$ cat src/rtl/mem_req_arbiter_if.sv
// Bus bundle for mem_req_arbiter: both core request ports and the single
// downstream dcache_mem_* port.
//   m0_* / m1_*  : core request (addr, wdata, be, we, req) and response
//                  (rdata, ready)
//   mem_*        : merged request toward memory (addr, wdata, be, we, req)
//                  and its response (rdata, ready)
// Modports:
//   slave  - the arbiter: consumes core requests and memory responses,
//            produces core responses and the memory request
//   master - the environment (cores + memory), the mirror image
interface mem_req_arbiter_if #(
  parameter int ADDR_WIDTH = 32,
  parameter int DATA_WIDTH = 32
);
  logic [ADDR_WIDTH-1:0]   m0_addr;
  logic [DATA_WIDTH-1:0]   m0_wdata;
  logic [DATA_WIDTH/8-1:0] m0_be;
  logic                    m0_we;
  logic                    m0_req;
  logic [DATA_WIDTH-1:0]   m0_rdata;
  logic                    m0_ready;

  logic [ADDR_WIDTH-1:0]   m1_addr;
  logic [DATA_WIDTH-1:0]   m1_wdata;
  logic [DATA_WIDTH/8-1:0] m1_be;
  logic                    m1_we;
  logic                    m1_req;
  logic [DATA_WIDTH-1:0]   m1_rdata;
  logic                    m1_ready;

  logic [ADDR_WIDTH-1:0]   mem_addr;
  logic [DATA_WIDTH-1:0]   mem_wdata;
  logic [DATA_WIDTH/8-1:0] mem_be;
  logic                    mem_we;
  logic                    mem_req;
  logic [DATA_WIDTH-1:0]   mem_rdata;
  logic                    mem_ready;

  modport slave (
    input  m0_addr, m0_wdata, m0_be, m0_we, m0_req,
    input  m1_addr, m1_wdata, m1_be, m1_we, m1_req,
    input  mem_rdata, mem_ready,
    output m0_rdata, m0_ready, m1_rdata, m1_ready,
    output mem_addr, mem_wdata, mem_be, mem_we, mem_req
  );

  modport master (
    output m0_addr, m0_wdata, m0_be, m0_we, m0_req,
    output m1_addr, m1_wdata, m1_be, m1_we, m1_req,
    output mem_rdata, mem_ready,
    input  m0_rdata, m0_ready, m1_rdata, m1_ready,
    input  mem_addr, mem_wdata, mem_be, mem_we, mem_req
  );
endinterface

$ cat src/rtl/mem_req_arbiter.sv
// Two-master round-robin arbiter in front of the D-cache memory port.
// A winning request is latched and held on mem_* until the memory's
// one-cycle ready pulse, which is routed back to the winner only.
// mem_req drops for the DONE cycle between transactions.
// Ports:
//   clk  - system clock, all state on posedge
//   rst  - asynchronous active-high reset
//   bus  - mem_req_arbiter_if.slave (core request/response ports and the
//          merged memory port)
module mem_req_arbiter #(
  parameter int ADDR_WIDTH = 32,
  parameter int DATA_WIDTH = 32
) (
  input logic              clk,
  input logic              rst,
  mem_req_arbiter_if.slave bus
);
  typedef enum logic [1:0] {IDLE, BUSY, DONE} state_t;

  state_t                  state;
  logic                    grant;
  logic                    last_grant;
  logic [ADDR_WIDTH-1:0]   addr_q;
  logic [DATA_WIDTH-1:0]   wdata_q;
  logic [DATA_WIDTH/8-1:0] be_q;
  logic                    we_q;

  logic                    pick_m1;
  logic                    busy;

  // Under contention the master that did not win last time goes next.
  always_comb begin
    pick_m1 = 1'b0;
    if (bus.m0_req && bus.m1_req) pick_m1 = ~last_grant;
    else                          pick_m1 = bus.m1_req;
  end

  always_ff @(posedge clk or posedge rst) begin
    if (rst) begin
      state      <= IDLE;
      grant      <= 1'b0;
      last_grant <= 1'b1;
      addr_q     <= '0;
      wdata_q    <= '0;
      be_q       <= '0;
      we_q       <= 1'b0;
    end else begin
      case (state)
        IDLE: begin
          if (bus.m0_req || bus.m1_req) begin
            grant      <= pick_m1;
            last_grant <= pick_m1;
            addr_q     <= pick_m1 ? bus.m1_addr  : bus.m0_addr;
            wdata_q    <= pick_m1 ? bus.m1_wdata : bus.m0_wdata;
            be_q       <= pick_m1 ? bus.m1_be    : bus.m0_be;
            we_q       <= pick_m1 ? bus.m1_we    : bus.m0_we;
            state      <= BUSY;
          end
        end
        BUSY: begin
          if (bus.mem_ready) state <= DONE;
        end
        DONE: begin
          state <= IDLE;
        end
        default: begin
          state <= IDLE;
        end
      endcase
    end
  end

  assign busy = (state == BUSY);

  // Memory-side fields are forced to zero outside BUSY so nothing stale
  // (in particular a write enable) can leak onto the port.
  assign bus.mem_req   = busy;
  assign bus.mem_addr  = busy ? addr_q  : '0;
  assign bus.mem_wdata = busy ? wdata_q : '0;
  assign bus.mem_be    = busy ? be_q    : '0;
  assign bus.mem_we    = busy & we_q;

  // Ready is combinational from mem_ready, qualified by BUSY so a stray
  // pulse in any other state is ignored.
  assign bus.m0_ready = busy & bus.mem_ready & ~grant;
  assign bus.m1_ready = busy & bus.mem_ready &  grant;

  assign bus.m0_rdata = bus.mem_rdata;
  assign bus.m1_rdata = bus.mem_rdata;
endmodule
$ cat src/flat_wrapper.sv
// flat-port wrapper written by rule: the top's interface ports become plain ports
module mem_req_arbiter_flat 
#(
  parameter int ADDR_WIDTH = 32,
  parameter int DATA_WIDTH = 32
)
  (clk, rst, bus_m0_addr, bus_m0_wdata, bus_m0_be, bus_m0_we, bus_m0_req, bus_m1_addr, bus_m1_wdata, bus_m1_be, bus_m1_we, bus_m1_req, bus_mem_rdata, bus_mem_ready, bus_m0_rdata, bus_m0_ready, bus_m1_rdata, bus_m1_ready, bus_mem_addr, bus_mem_wdata, bus_mem_be, bus_mem_we, bus_mem_req);
  mem_req_arbiter_if #(.ADDR_WIDTH(ADDR_WIDTH), .DATA_WIDTH(DATA_WIDTH)) bus_i ();
  input logic clk;
  input logic rst;
  input wire logic [$bits(bus_i.m0_addr)-1:0] bus_m0_addr;
  input wire logic [$bits(bus_i.m0_wdata)-1:0] bus_m0_wdata;
  input wire logic [$bits(bus_i.m0_be)-1:0] bus_m0_be;
  input wire logic [$bits(bus_i.m0_we)-1:0] bus_m0_we;
  input wire logic [$bits(bus_i.m0_req)-1:0] bus_m0_req;
  input wire logic [$bits(bus_i.m1_addr)-1:0] bus_m1_addr;
  input wire logic [$bits(bus_i.m1_wdata)-1:0] bus_m1_wdata;
  input wire logic [$bits(bus_i.m1_be)-1:0] bus_m1_be;
  input wire logic [$bits(bus_i.m1_we)-1:0] bus_m1_we;
  input wire logic [$bits(bus_i.m1_req)-1:0] bus_m1_req;
  input wire logic [$bits(bus_i.mem_rdata)-1:0] bus_mem_rdata;
  input wire logic [$bits(bus_i.mem_ready)-1:0] bus_mem_ready;
  output wire logic [$bits(bus_i.m0_rdata)-1:0] bus_m0_rdata;
  output wire logic [$bits(bus_i.m0_ready)-1:0] bus_m0_ready;
  output wire logic [$bits(bus_i.m1_rdata)-1:0] bus_m1_rdata;
  output wire logic [$bits(bus_i.m1_ready)-1:0] bus_m1_ready;
  output wire logic [$bits(bus_i.mem_addr)-1:0] bus_mem_addr;
  output wire logic [$bits(bus_i.mem_wdata)-1:0] bus_mem_wdata;
  output wire logic [$bits(bus_i.mem_be)-1:0] bus_mem_be;
  output wire logic [$bits(bus_i.mem_we)-1:0] bus_mem_we;
  output wire logic [$bits(bus_i.mem_req)-1:0] bus_mem_req;
  assign bus_i.m0_addr = bus_m0_addr;
  assign bus_i.m0_wdata = bus_m0_wdata;
  assign bus_i.m0_be = bus_m0_be;
  assign bus_i.m0_we = bus_m0_we;
  assign bus_i.m0_req = bus_m0_req;
  assign bus_i.m1_addr = bus_m1_addr;
  assign bus_i.m1_wdata = bus_m1_wdata;
  assign bus_i.m1_be = bus_m1_be;
  assign bus_i.m1_we = bus_m1_we;
  assign bus_i.m1_req = bus_m1_req;
  assign bus_i.mem_rdata = bus_mem_rdata;
  assign bus_i.mem_ready = bus_mem_ready;
  assign bus_m0_rdata = bus_i.m0_rdata;
  assign bus_m0_ready = bus_i.m0_ready;
  assign bus_m1_rdata = bus_i.m1_rdata;
  assign bus_m1_ready = bus_i.m1_ready;
  assign bus_mem_addr = bus_i.mem_addr;
  assign bus_mem_wdata = bus_i.mem_wdata;
  assign bus_mem_be = bus_i.mem_be;
  assign bus_mem_we = bus_i.mem_we;
  assign bus_mem_req = bus_i.mem_req;
  mem_req_arbiter #(.ADDR_WIDTH(ADDR_WIDTH), .DATA_WIDTH(DATA_WIDTH)) u_core (.clk(clk), .rst(rst), .bus(bus_i));
endmodule
$ cat config.mk
export PLATFORM = ihp-sg13g2
export DESIGN_NAME = mem_req_arbiter_flat
export DESIGN_NICKNAME = d
export VERILOG_FILES = /design/src/rtl/mem_req_arbiter_if.sv /design/src/rtl/mem_req_arbiter.sv /design/src/flat_wrapper.sv
export SDC_FILE = /design/constraint.sdc
export NUM_CORES = 1
export LEC_CHECK = 0
export BUFFER_PORTS_ARGS = -buffer_cell sg13g2_buf_4
export CORE_ASPECT_RATIO = 0.5
export CORE_MARGIN = 30
export CORE_UTILIZATION = 43
export DETAILED_ROUTE_END_ITERATION = 8
export MAX_ROUTING_LAYER = Metal4
export PLACE_DENSITY = 0.87
export SYNTH_ARGS = -nofsm -noshare
export SYNTH_HDL_FRONTEND = slang
export SYNTH_SLANG_ARGS = --single-unit
$ cat constraint.sdc
create_clock -name clk -period 1.9 [get_ports clk]
set_clock_uncertainty 0.15 [all_clocks]
set_input_delay 0.285 -clock clk [delete_from_list [all_inputs] [get_ports clk]]
set_output_delay 0.285 -clock clk [all_outputs]
set_load 0.01 [all_outputs]
==> metrics.cfg, run 1 <==
[timing]
fmax_mhz=574.8
rsz0062_at_grt=false
drv_fanout=1
setup-tns-final_ns=0
tightest_slew_ns=0.2372
slew_headroom_pct=90.54
period_needed_ns=1.740
maxSlewViolCount=0
finalSetupViolCount=0
hold_viol_final=0
period_share_pct=91.57
hold_ws_ns=0.02622

[synthesis]
yosysWarnings=1
synth_area_mm2=0.009077
synthesis.instances=572
syn_area_per_cell_um2=15.87
synth.largest_area_cell=dfrbpq_1
yosys-top-cells-area=dfrbpq_1, nand4_1, buf_8
synth_cell_types=16
ys_ff_latch=73
syn_nets=747
synth.top_cell.area_share_pct=39.40
synth_seq_area_share_pct=39.40

[place]
placed_area_mm2=0.01111
gp_congestion=0.6740
port_buffers=214
place_hpwl_mm=23.77

[cts]
post_cts_resized=0
postCtsSetupBuffers=0
clkSinkCount=73
cts_hold_buf=0
cts_tree=built
clkSlewWorstSetupHoldPaths_ns=0.03
htreeDepth=4
numCtsBuffers=17
clock_latency_ns=0.29
clockBufferDepth=2
cts_root_buf=buf_8

[cells_and_area]
final_cell_area_mm2=0.01190
area_growth_pct=31.04
fin_util_pct=56.87
fin_nets=961
n_antenna_cell=0
layout_commonest_cell=buf_4
drive_gt1_share_pct=31.10
layout_common_cells=buf_4, nand4_1, buf_1

[pwr]
fin_total_pwr_mw=8.221
switchingPower_mw=2.432
vdd_ir_drop_max_v=0.01579
power.leakage_nw=670.9
powerDensity_mw_per_mm2=691.2
swShare_pct=29.58
sequentialPowerShare_pct=41.2
p_comb_share_pct=37.0
p_int_mw=5.789
p_clk_share_pct=21.8

[floorplan]
die_area_mm2=0.04320
die_w_um=265.5
die_h_um=162.7
rows=27
ios=311
taps=0
initial_utilization_pct=43.39
core_mm2=0.02092

[detailed_routing]
wl_mm=27.48
wl_per_cell_um=34.74
drt_first_iter_violations=476
drc=0
avgViaCountPerCell=6.665
drt-pass1-iter-count=4
vias=5272
ant_nets=0

[global_route]
grt_pass1_wl_mm=39.95
grt_pass1_vias=5158
grt_overflow=0
grt_max_degree=17
grt_usage_pct=11.30
antenna_found_initial=0

[worst_setup_path]
worstPathRequired_ns=1.46
crit_type=register to output port
cp-end-kind=output port
r2r_cells=6
cp_max_fo=8
critPathLaunch=u_core.state[0]
reg2reg_from=u_core.state[0]
worstPathArrival_ns=1.30
cp-start-kind=register

[min_path]
hold_path_depth=3
min_from=bus_m0_addr[19]
min_path_type=input port to register

[job]
max_cap_violations=0

[run_status]
status=complete, but fails checks
violations=fanout limit

-- power groups by stage --
| stage | registers [mW] | clock network (mW) | logic [mW] |
|---|---|---|---|
| final | 3.38 | 1.79 | 3.04 |
| after global routing | 3.42 | 1.87 | 3.32 |
| after CTS | 3.39 | 1.81 | 3.04 |
| after detailed placement | 3.40 | 0 | 3.03 |
| after global placement | 3.39 | 0 | 2.92 |
| after floorplan | 3.28 | 0 | 2.35 |
-- worst max-delay path: stages, from the launching register on --
cell,delay (ns)
dfrbpq_1,0.20
nor2b_1,0.18
buf_2,0.16
buf_2,0.13
buf_1,0.13
and2_1,0.12
buf_4,0.10
-- worst paths after layout --
path	endpoint	slack, ns
setup / recovery	bus_mem_addr[16]	0.16
hold / removal	u_core.addr_q[19]	0.03
hold reg to reg	u_core.wdata_q[16]	0.17
max in group asynchronous	u_core.addr_q[10]	0.95
min in group asynchronous	u_core.addr_q[29]	0.13
setup reg to reg	u_core.wdata_q[27]	0.52
-- metal layers --
metal | GRT usage, % | routed length [µm]
Metal5 | - | 0
Metal4 | 0.5374 | 1605
Metal3 | 9.778 | 9130
Metal2 | 24.00 | 16750
-- synthesized netlist by cell type --
library cell  instances
nor2b_1               2
nand2_1               3
buf_1                78
dfrbpq_1             73
nand2b_1              2
o21ai_1              72
nand3_1              71
buf_8                37
inv_1                 1
nand4_1             138
and2_1               71
buf_4                 1
buf_16                9
buf_2                11
nor2_2                2
or2_2                 1
-- cell type report --
class,count,area (µm²)
Clock buffer,17,749.3
Clock inverter,7,38.10
Sequential cell,73,3576
Fill cell,1118,9023
Inverter,1,7.258
Multi-Input combinational cell,362,3534
Timing Repair Buffer,331,3990
-- stage by stage --
step | setup slack, ns | instances
after floorplan | 0.6232 | 572
after CTS | 0.1588 | 791
final | 0.1602 | 791
after global placement | 0.5337 | 767
after global routing | 0.04408 | 791
after detailed placement | 0.4541 | 767
-- registers in the layout, summed over array words and instances (netlist names) --
register,cells
u_core.last_grant,1
u_core.we_q,1
u_core.addr_q,32
u_core.state,2
u_core.be_q,4
u_core.grant,1
u_core.wdata_q,32
-- kinds of logic (layout without fill, tap and decap cells) --
family,Yosys count,in the layout,share of synthesized area [%]
buffers and inverters,137,356,21.67
and+or+nand+nor,290,290,31.74
AOI/OAI and AO/OA,72,72,7.196
DFF,73,73,39.40
No activity file was read; power rests on OpenSTA's default activity.
==> inputs of run 2 (changes only) <==
--- a/config.mk
+++ b/config.mk
@@ -7,11 +7,11 @@
 export LEC_CHECK = 0
 export BUFFER_PORTS_ARGS = -buffer_cell sg13g2_buf_4
 export CORE_ASPECT_RATIO = 0.5
-export CORE_MARGIN = 30
+export CORE_MARGIN = 22
 export CORE_UTILIZATION = 43
 export DETAILED_ROUTE_END_ITERATION = 8
 export MAX_ROUTING_LAYER = Metal4
-export PLACE_DENSITY = 0.87
+export PLACE_DENSITY = 0.79
 export SYNTH_ARGS = -nofsm -noshare
 export SYNTH_HDL_FRONTEND = slang
 export SYNTH_SLANG_ARGS = --single-unit
==> metrics.cfg, run 2 (synthesis results as in run 1) <==
[detailed_routing]
wl_mm=25.16  ; -8.4%
wl_per_cell_um=31.10  ; -10%
avgViaCountPerCell=6.358  ; -4.6%
drc=0  ; unchanged
ant_nets=0  ; unchanged
vias=5144  ; -2.4%
drt_first_iter_violations=396  ; -17%
drt-pass1-iter-count=5  ; +1

[worst_setup_path]
cp-end-kind=output port
cp_cell_sequence=nor2b_1, buf_1, buf_1, buf_1, and2_1, buf_4
crit_family=buffers and inverters
cpMostUsedCell=buf_1
crit_type=register to output port
worstPathArrival_ns=1.27  ; -0.03 ns
critical_path_buf_inv_count=4  ; unchanged
max_stage_delay_ns=0.20  ; about the same
slowest_stage=dfrbpq_1
worstPathRequired_ns=1.46  ; about the same
cp_max_fo=8  ; unchanged
cp-start-kind=register

[floorplan]
core_mm2=0.02092  ; unchanged
die_w_um=249.5  ; -6.0%
ios=311  ; unchanged
initial_utilization_pct=43.39  ; unchanged
die_area_mm2=0.03661  ; -15%
taps=0  ; unchanged
die_h_um=146.7  ; -9.8%
rows=27  ; unchanged

[cells_and_area]
n_antenna_cell=0  ; unchanged
layout_common_cells=buf_4, nand4_1, buf_1
drive_gt1_share_pct=30.04  ; -1.1 points
final_cell_area_mm2=0.01203  ; +1.1%
layout_commonest_cell=buf_4
top_regs=u_core.addr_q (32), u_core.wdata_q (32), u_core.be_q (4)
fin_nets=979  ; +1.9%
area_growth_pct=32.48

[global_route]
grt_usage_pct=12.47  ; +1.2 points
grt_pass1_wl_mm=37.61  ; -5.8%
grt_max_degree=17  ; unchanged
grt_overflow=0  ; unchanged
grt_pass1_vias=5205  ; +0.91%
antenna_found_initial=0  ; unchanged

[cts]
cts_root_buf=buf_8
clkSinkCount=73  ; unchanged
postCtsSetupBuffers=0  ; unchanged
numCtsBuffers=17  ; unchanged
clockBufferDepth=2  ; unchanged
clock_latency_ns=0.29  ; about the same
cts_tree=built
htreeDepth=4  ; unchanged
clkSlewWorstSetupHoldPaths_ns=0.03  ; about the same

[job]
max_cap_violations=0  ; unchanged

[timing]
period_share_pct=89.84  ; -1.7 points
drv_fanout=1  ; unchanged
maxSlewViolCount=0  ; unchanged
hold_viol_final=0  ; unchanged
period_needed_ns=1.707  ; -0.03277 ns
setup-tns-final_ns=0  ; unchanged
rsz0062_at_grt=false
tightest_slew_ns=0.2338  ; -0.003432 ns
slew_headroom_pct=90.68  ; +0.14 points
fmax_mhz=585.8  ; +1.9%
finalSetupViolCount=0  ; unchanged

[pwr]
power.leakage_nw=661.4  ; -1.4%
fin_total_pwr_mw=8.234  ; +0.15%
powerDensity_mw_per_mm2=684.7  ; -0.94%
vdd_ir_drop_max_v=0.008456  ; -46%

[run_status]
violations=fanout limit
status=complete, but fails checks

[min_path]
min_path_type=input port to register

[place]
place_hpwl_mm=21.24  ; -11%
port_buffers=214  ; unchanged
gp_congestion=0.6844  ; +1.5%
placed_area_mm2=0.01122  ; +1.0%

## run 2: where the power goes
| part | switching, mW | internal [mW] |
|---|---|---|
| logic | 1.61 | 1.46 |
| registers | 0.259 | 3.10 |
| clock network | 0.538 | 1.27 |
| total | 2.40 | 5.83 |
## run 2: area by class of cell
class | count | area, µm²
clock buffers | 17 | 749.3
clock inverters | 7 | 38.10
inverters | 1 | 7.258
fillers | 1130 | 8892
repair buffers | 349 | 4121
multi-input cells | 362 | 3534
flip-flops and latches | 73 | 3576
## run 2: path summary, 6_finish.rpt
check                                  start                 end  slack, ns  cells after the start
min in group asynchronous                rst  u_core.wdata_q[23]       0.14                      2
max in group asynchronous                rst      u_core.be_q[1]       0.98                      4
max                          u_core.state[0]    bus_mem_wdata[9]       0.19                      6
max reg2reg                  u_core.state[0]  u_core.wdata_q[18]       0.50                      6
min                         bus_m0_wdata[29]  u_core.wdata_q[29]       0.02                      3
min reg2reg                u_core.addr_q[14]   u_core.addr_q[14]       0.17                      2
## run 2: tightest hold or removal path, stage by stage
cell	delay [ns]
buf_4	0.06
nand4_1	0.04
nand3_1	0.05
## run 2: per-stage QoR
step                      instances  utilization, %  setup WS (ns)  hold WS, ns
after floorplan                 572               -         0.6232       0.1315
after global placement          784           53.65         0.5379       0.1457
after detailed placement        784           53.65         0.4557       0.1534
after CTS                       809           57.49         0.1569     0.004869
after global routing            809           57.49        0.09649   0.00003481
final                           809           57.49         0.1930      0.02471
## run 2: metal layers
layer,global-route usage [%],routed length [µm]
Metal2,24.72,14430
Metal5,-,0
Metal4,0.6660,1366
Metal3,12.12,9367
## run 2: timing repair
action | CTS | global route
gates resized for setup | 0 | 0
hold buffers | 1 | 0
endpoints found under the hold margin | 1 | 0
==> inputs of run 3 (changes only) <==
--- a/config.mk
+++ b/config.mk
@@ -5,13 +5,15 @@
 export SDC_FILE = /design/constraint.sdc
 export NUM_CORES = 1
 export LEC_CHECK = 0
+export ABC_AREA = 1
 export BUFFER_PORTS_ARGS = -buffer_cell sg13g2_buf_4
+export CAP_MARGIN = 15
 export CORE_ASPECT_RATIO = 0.5
 export CORE_MARGIN = 22
-export CORE_UTILIZATION = 43
+export CORE_UTILIZATION = 42
 export DETAILED_ROUTE_END_ITERATION = 8
 export MAX_ROUTING_LAYER = Metal4
-export PLACE_DENSITY = 0.79
+export PLACE_DENSITY = 0.78
 export SYNTH_ARGS = -nofsm -noshare
 export SYNTH_HDL_FRONTEND = slang
 export SYNTH_SLANG_ARGS = --single-unit
==> metrics.cfg, run 3 <==
[run_status]
status=complete, but fails checks
violations=fanout limit

[worst_setup_path]
max_stage_delay_ns=0.19  ; about the same
cp_max_fo=8  ; unchanged
worstPathArrival_ns=1.25  ; -0.02 ns
crit_type=register to output port
slowest_stage=dfrbpq_1
cp-start-kind=register
reg2reg_from=u_core.state[1]
cp-end-kind=output port
critical_path_buf_inv_count=5  ; +1
cp_cell_sequence=inv_2, nor2_2, inv_2, buf_1, buf_1, nor2b_1, buf_4
worstPathRequired_ns=1.46  ; about the same
crit_family=buffers and inverters
critPathLaunch=u_core.state[0]

[cts]
cts_tree=built
clkSlewWorstSetupHoldPaths_ns=0.03  ; about the same
cts_root_buf=buf_8
numCtsBuffers=17  ; unchanged
postCtsSetupBuffers=0  ; unchanged
clock_latency_ns=0.29  ; about the same
htreeDepth=4  ; unchanged
clockBufferDepth=2  ; unchanged
cts_hold_buf=0  ; -1
clkSinkCount=73  ; unchanged
post_cts_resized=0  ; unchanged

[pwr]
fin_total_pwr_mw=8.494  ; +3.2%
p_comb_share_pct=38.3  ; +1.1 points
powerDensity_mw_per_mm2=719.1  ; +5.0%
sequentialPowerShare_pct=40.7  ; about the same
switchingPower_mw=2.466  ; +2.6%
power.leakage_nw=629.7  ; -4.8%
swShare_pct=29.04  ; -0.17 points
p_clk_share_pct=21.0  ; -1.0 points
p_int_mw=6.027  ; +3.4%
vdd_ir_drop_max_v=0.01940  ; +130%

[timing]
setup-tns-final_ns=0  ; unchanged
maxSlewViolCount=0  ; unchanged
finalSetupViolCount=0  ; unchanged
hold_viol_final=0  ; unchanged
period_needed_ns=1.688  ; -0.01915 ns
rsz0062_at_grt=false
slew_headroom_pct=88.39  ; -2.3 points
drv_fanout=1  ; unchanged
period_share_pct=88.84  ; -1.0 points
fmax_mhz=592.5  ; +1.1%
tightest_slew_ns=0.2912  ; +0.05746 ns

[cells_and_area]
area_growth_pct=33.73
drive_gt1_share_pct=39.87  ; +9.8 points
top_regs=u_core.addr_q (32), u_core.wdata_q (32), u_core.be_q (4)
fill_cells=1064  ; -5.8%
fin_nets=950  ; -3.0%
layout_commonest_cell=buf_4
fin_cells=780  ; -3.6%
fin_util_pct=58.64  ; +1.1 points
n_antenna_cell=0  ; unchanged
final_cell_area_mm2=0.01181  ; -1.8%
layout_common_cells=buf_4, nand3_1, buf_1
seqCellArea_mm2=0.003576  ; unchanged
multi_input_area_mm2=0.003505  ; -0.82%

[place]
dpl.cell_count=756  ; -3.6%
port_buffers=214  ; unchanged
place_hpwl_mm=20.84  ; -1.9%
gp_congestion=0.6525  ; -4.7%
placed_area_mm2=0.01102  ; -1.8%

[synthesis]
synth_common_cells=nand3_1, buf_1, dfrbpq_1
yosysWarnings=1  ; unchanged
syn_nets=733  ; -1.9%
synth_seq_area_share_pct=40.49  ; +1.1 points
ys.flop_type=dfrbpq_1
synth.largest_area_cell=dfrbpq_1
yosys-top-cells-area=dfrbpq_1, nand3_1, nand4_1
synth_cell_types=19  ; +3
syn_area_per_cell_um2=15.83  ; -0.26%
ys_ff_latch=73  ; unchanged
synth_area_mm2=0.008832  ; -2.7%
synthesis.instances=558  ; -2.4%
synth.top_cell.area_share_pct=40.49  ; +1.1 points
yosysMostFrequentCell=nand3_1

[global_route]
grt_pass1_vias=4905  ; -5.8%
grt_pass1_wl_mm=35.88  ; -4.6%
antenna_found_initial=0  ; unchanged
grt_overflow=0  ; unchanged
grt_usage_pct=12.06  ; -0.41 points
grt_max_degree=17  ; unchanged

[job]
max_cap_violations=0  ; unchanged

[floorplan]
initial_utilization_pct=43.85  ; +0.45 points
die_area_mm2=0.03650  ; -0.29%
rows=26  ; -3.7%
ios=311  ; unchanged
taps=0  ; unchanged
core_mm2=0.02014  ; -3.7%
die_w_um=249.1  ; -0.16%
die_h_um=146.5  ; -0.14%

[detailed_routing]
drc=0  ; unchanged
wl_mm=24.24  ; -3.7%
avgViaCountPerCell=5.994  ; -5.7%
drt-pass1-iter-count=4  ; -1
drt_first_iter_violations=469  ; +18%
ant_nets=0  ; unchanged
vias=4675  ; -9.1%
wl_per_cell_um=31.08  ; about the same

[min_path]
min_from=bus_m0_wdata[9]
min_path_type=input port to register

-- run 3: worst reg2reg max path, stage delays in order (launching register included) --
cell and delay (ns):
dfrbpq_1 0.20, inv_1 0.04, nand2_1 0.07, nor2_2 0.25
buf_1 0.22, buf_1 0.20, nand3_1 0.11, nand3_1 0.06
-- run 3: cells by family (layout without fill, tap and decap cells) --
kind of cell,Yosys count,count (layout),synth area share (%)
and+or+nand+nor,357,357,39.38
buffers and inverters,125,347,19.82
DFF,73,73,40.49
AOI/OAI and AO/OA,3,3,0.3081
-- run 3: cell type report --
class	count	share of cell area [%]
Timing Repair Buffer	316	32.75
Sequential cell	73	30.28
Clock inverter	7	0.3226
Inverter	7	0.6298
Clock buffer	17	6.344
Multi-Input combinational cell	360	29.68
-- run 3: metrics by stage --
step | setup slack (ns) | hold slack, ns
after floorplan | 0.6232 | 0.1232
after global placement | 0.4168 | 0.1451
after detailed placement | 0.3585 | 0.1500
after CTS | 0.1969 | 0.01227
after global routing | 0.06932 | 0.01805
final | 0.2121 | 0.03289
-- run 3: worst paths after layout --
kind | cells past startpoint | slack [ns] | to
worst max-delay path | 7 | 0.21 | bus_mem_addr[18]
worst min register to register | 2 | 0.16 | u_core.last_grant
worst max register to register | 7 | 0.47 | u_core.addr_q[15]
max in group asynchronous | 4 | 0.97 | u_core.addr_q[25]
worst min-delay path | 3 | 0.03 | u_core.wdata_q[9]
min in group asynchronous | 2 | 0.10 | u_core.state[1]
-- run 3: layer usage --
layer	global-route usage [%]	vias to the layer above	wire length, µm
Metal1	-	2354	-
Metal2	25.11	2153	14790
Metal3	10.86	168	8331
Metal4	0.5562	0	1117
Metal5	-	-	0
-- run 3: power by group through the flow --
stage,Clock [mW],Combinational (mW),Sequential (mW)
after global placement,0,3.17,3.46
after CTS,1.81,3.27,3.46
final,1.78,3.25,3.46
after floorplan,0,2.44,3.37
after detailed placement,0,3.25,3.47
after global routing,1.86,3.55,3.50
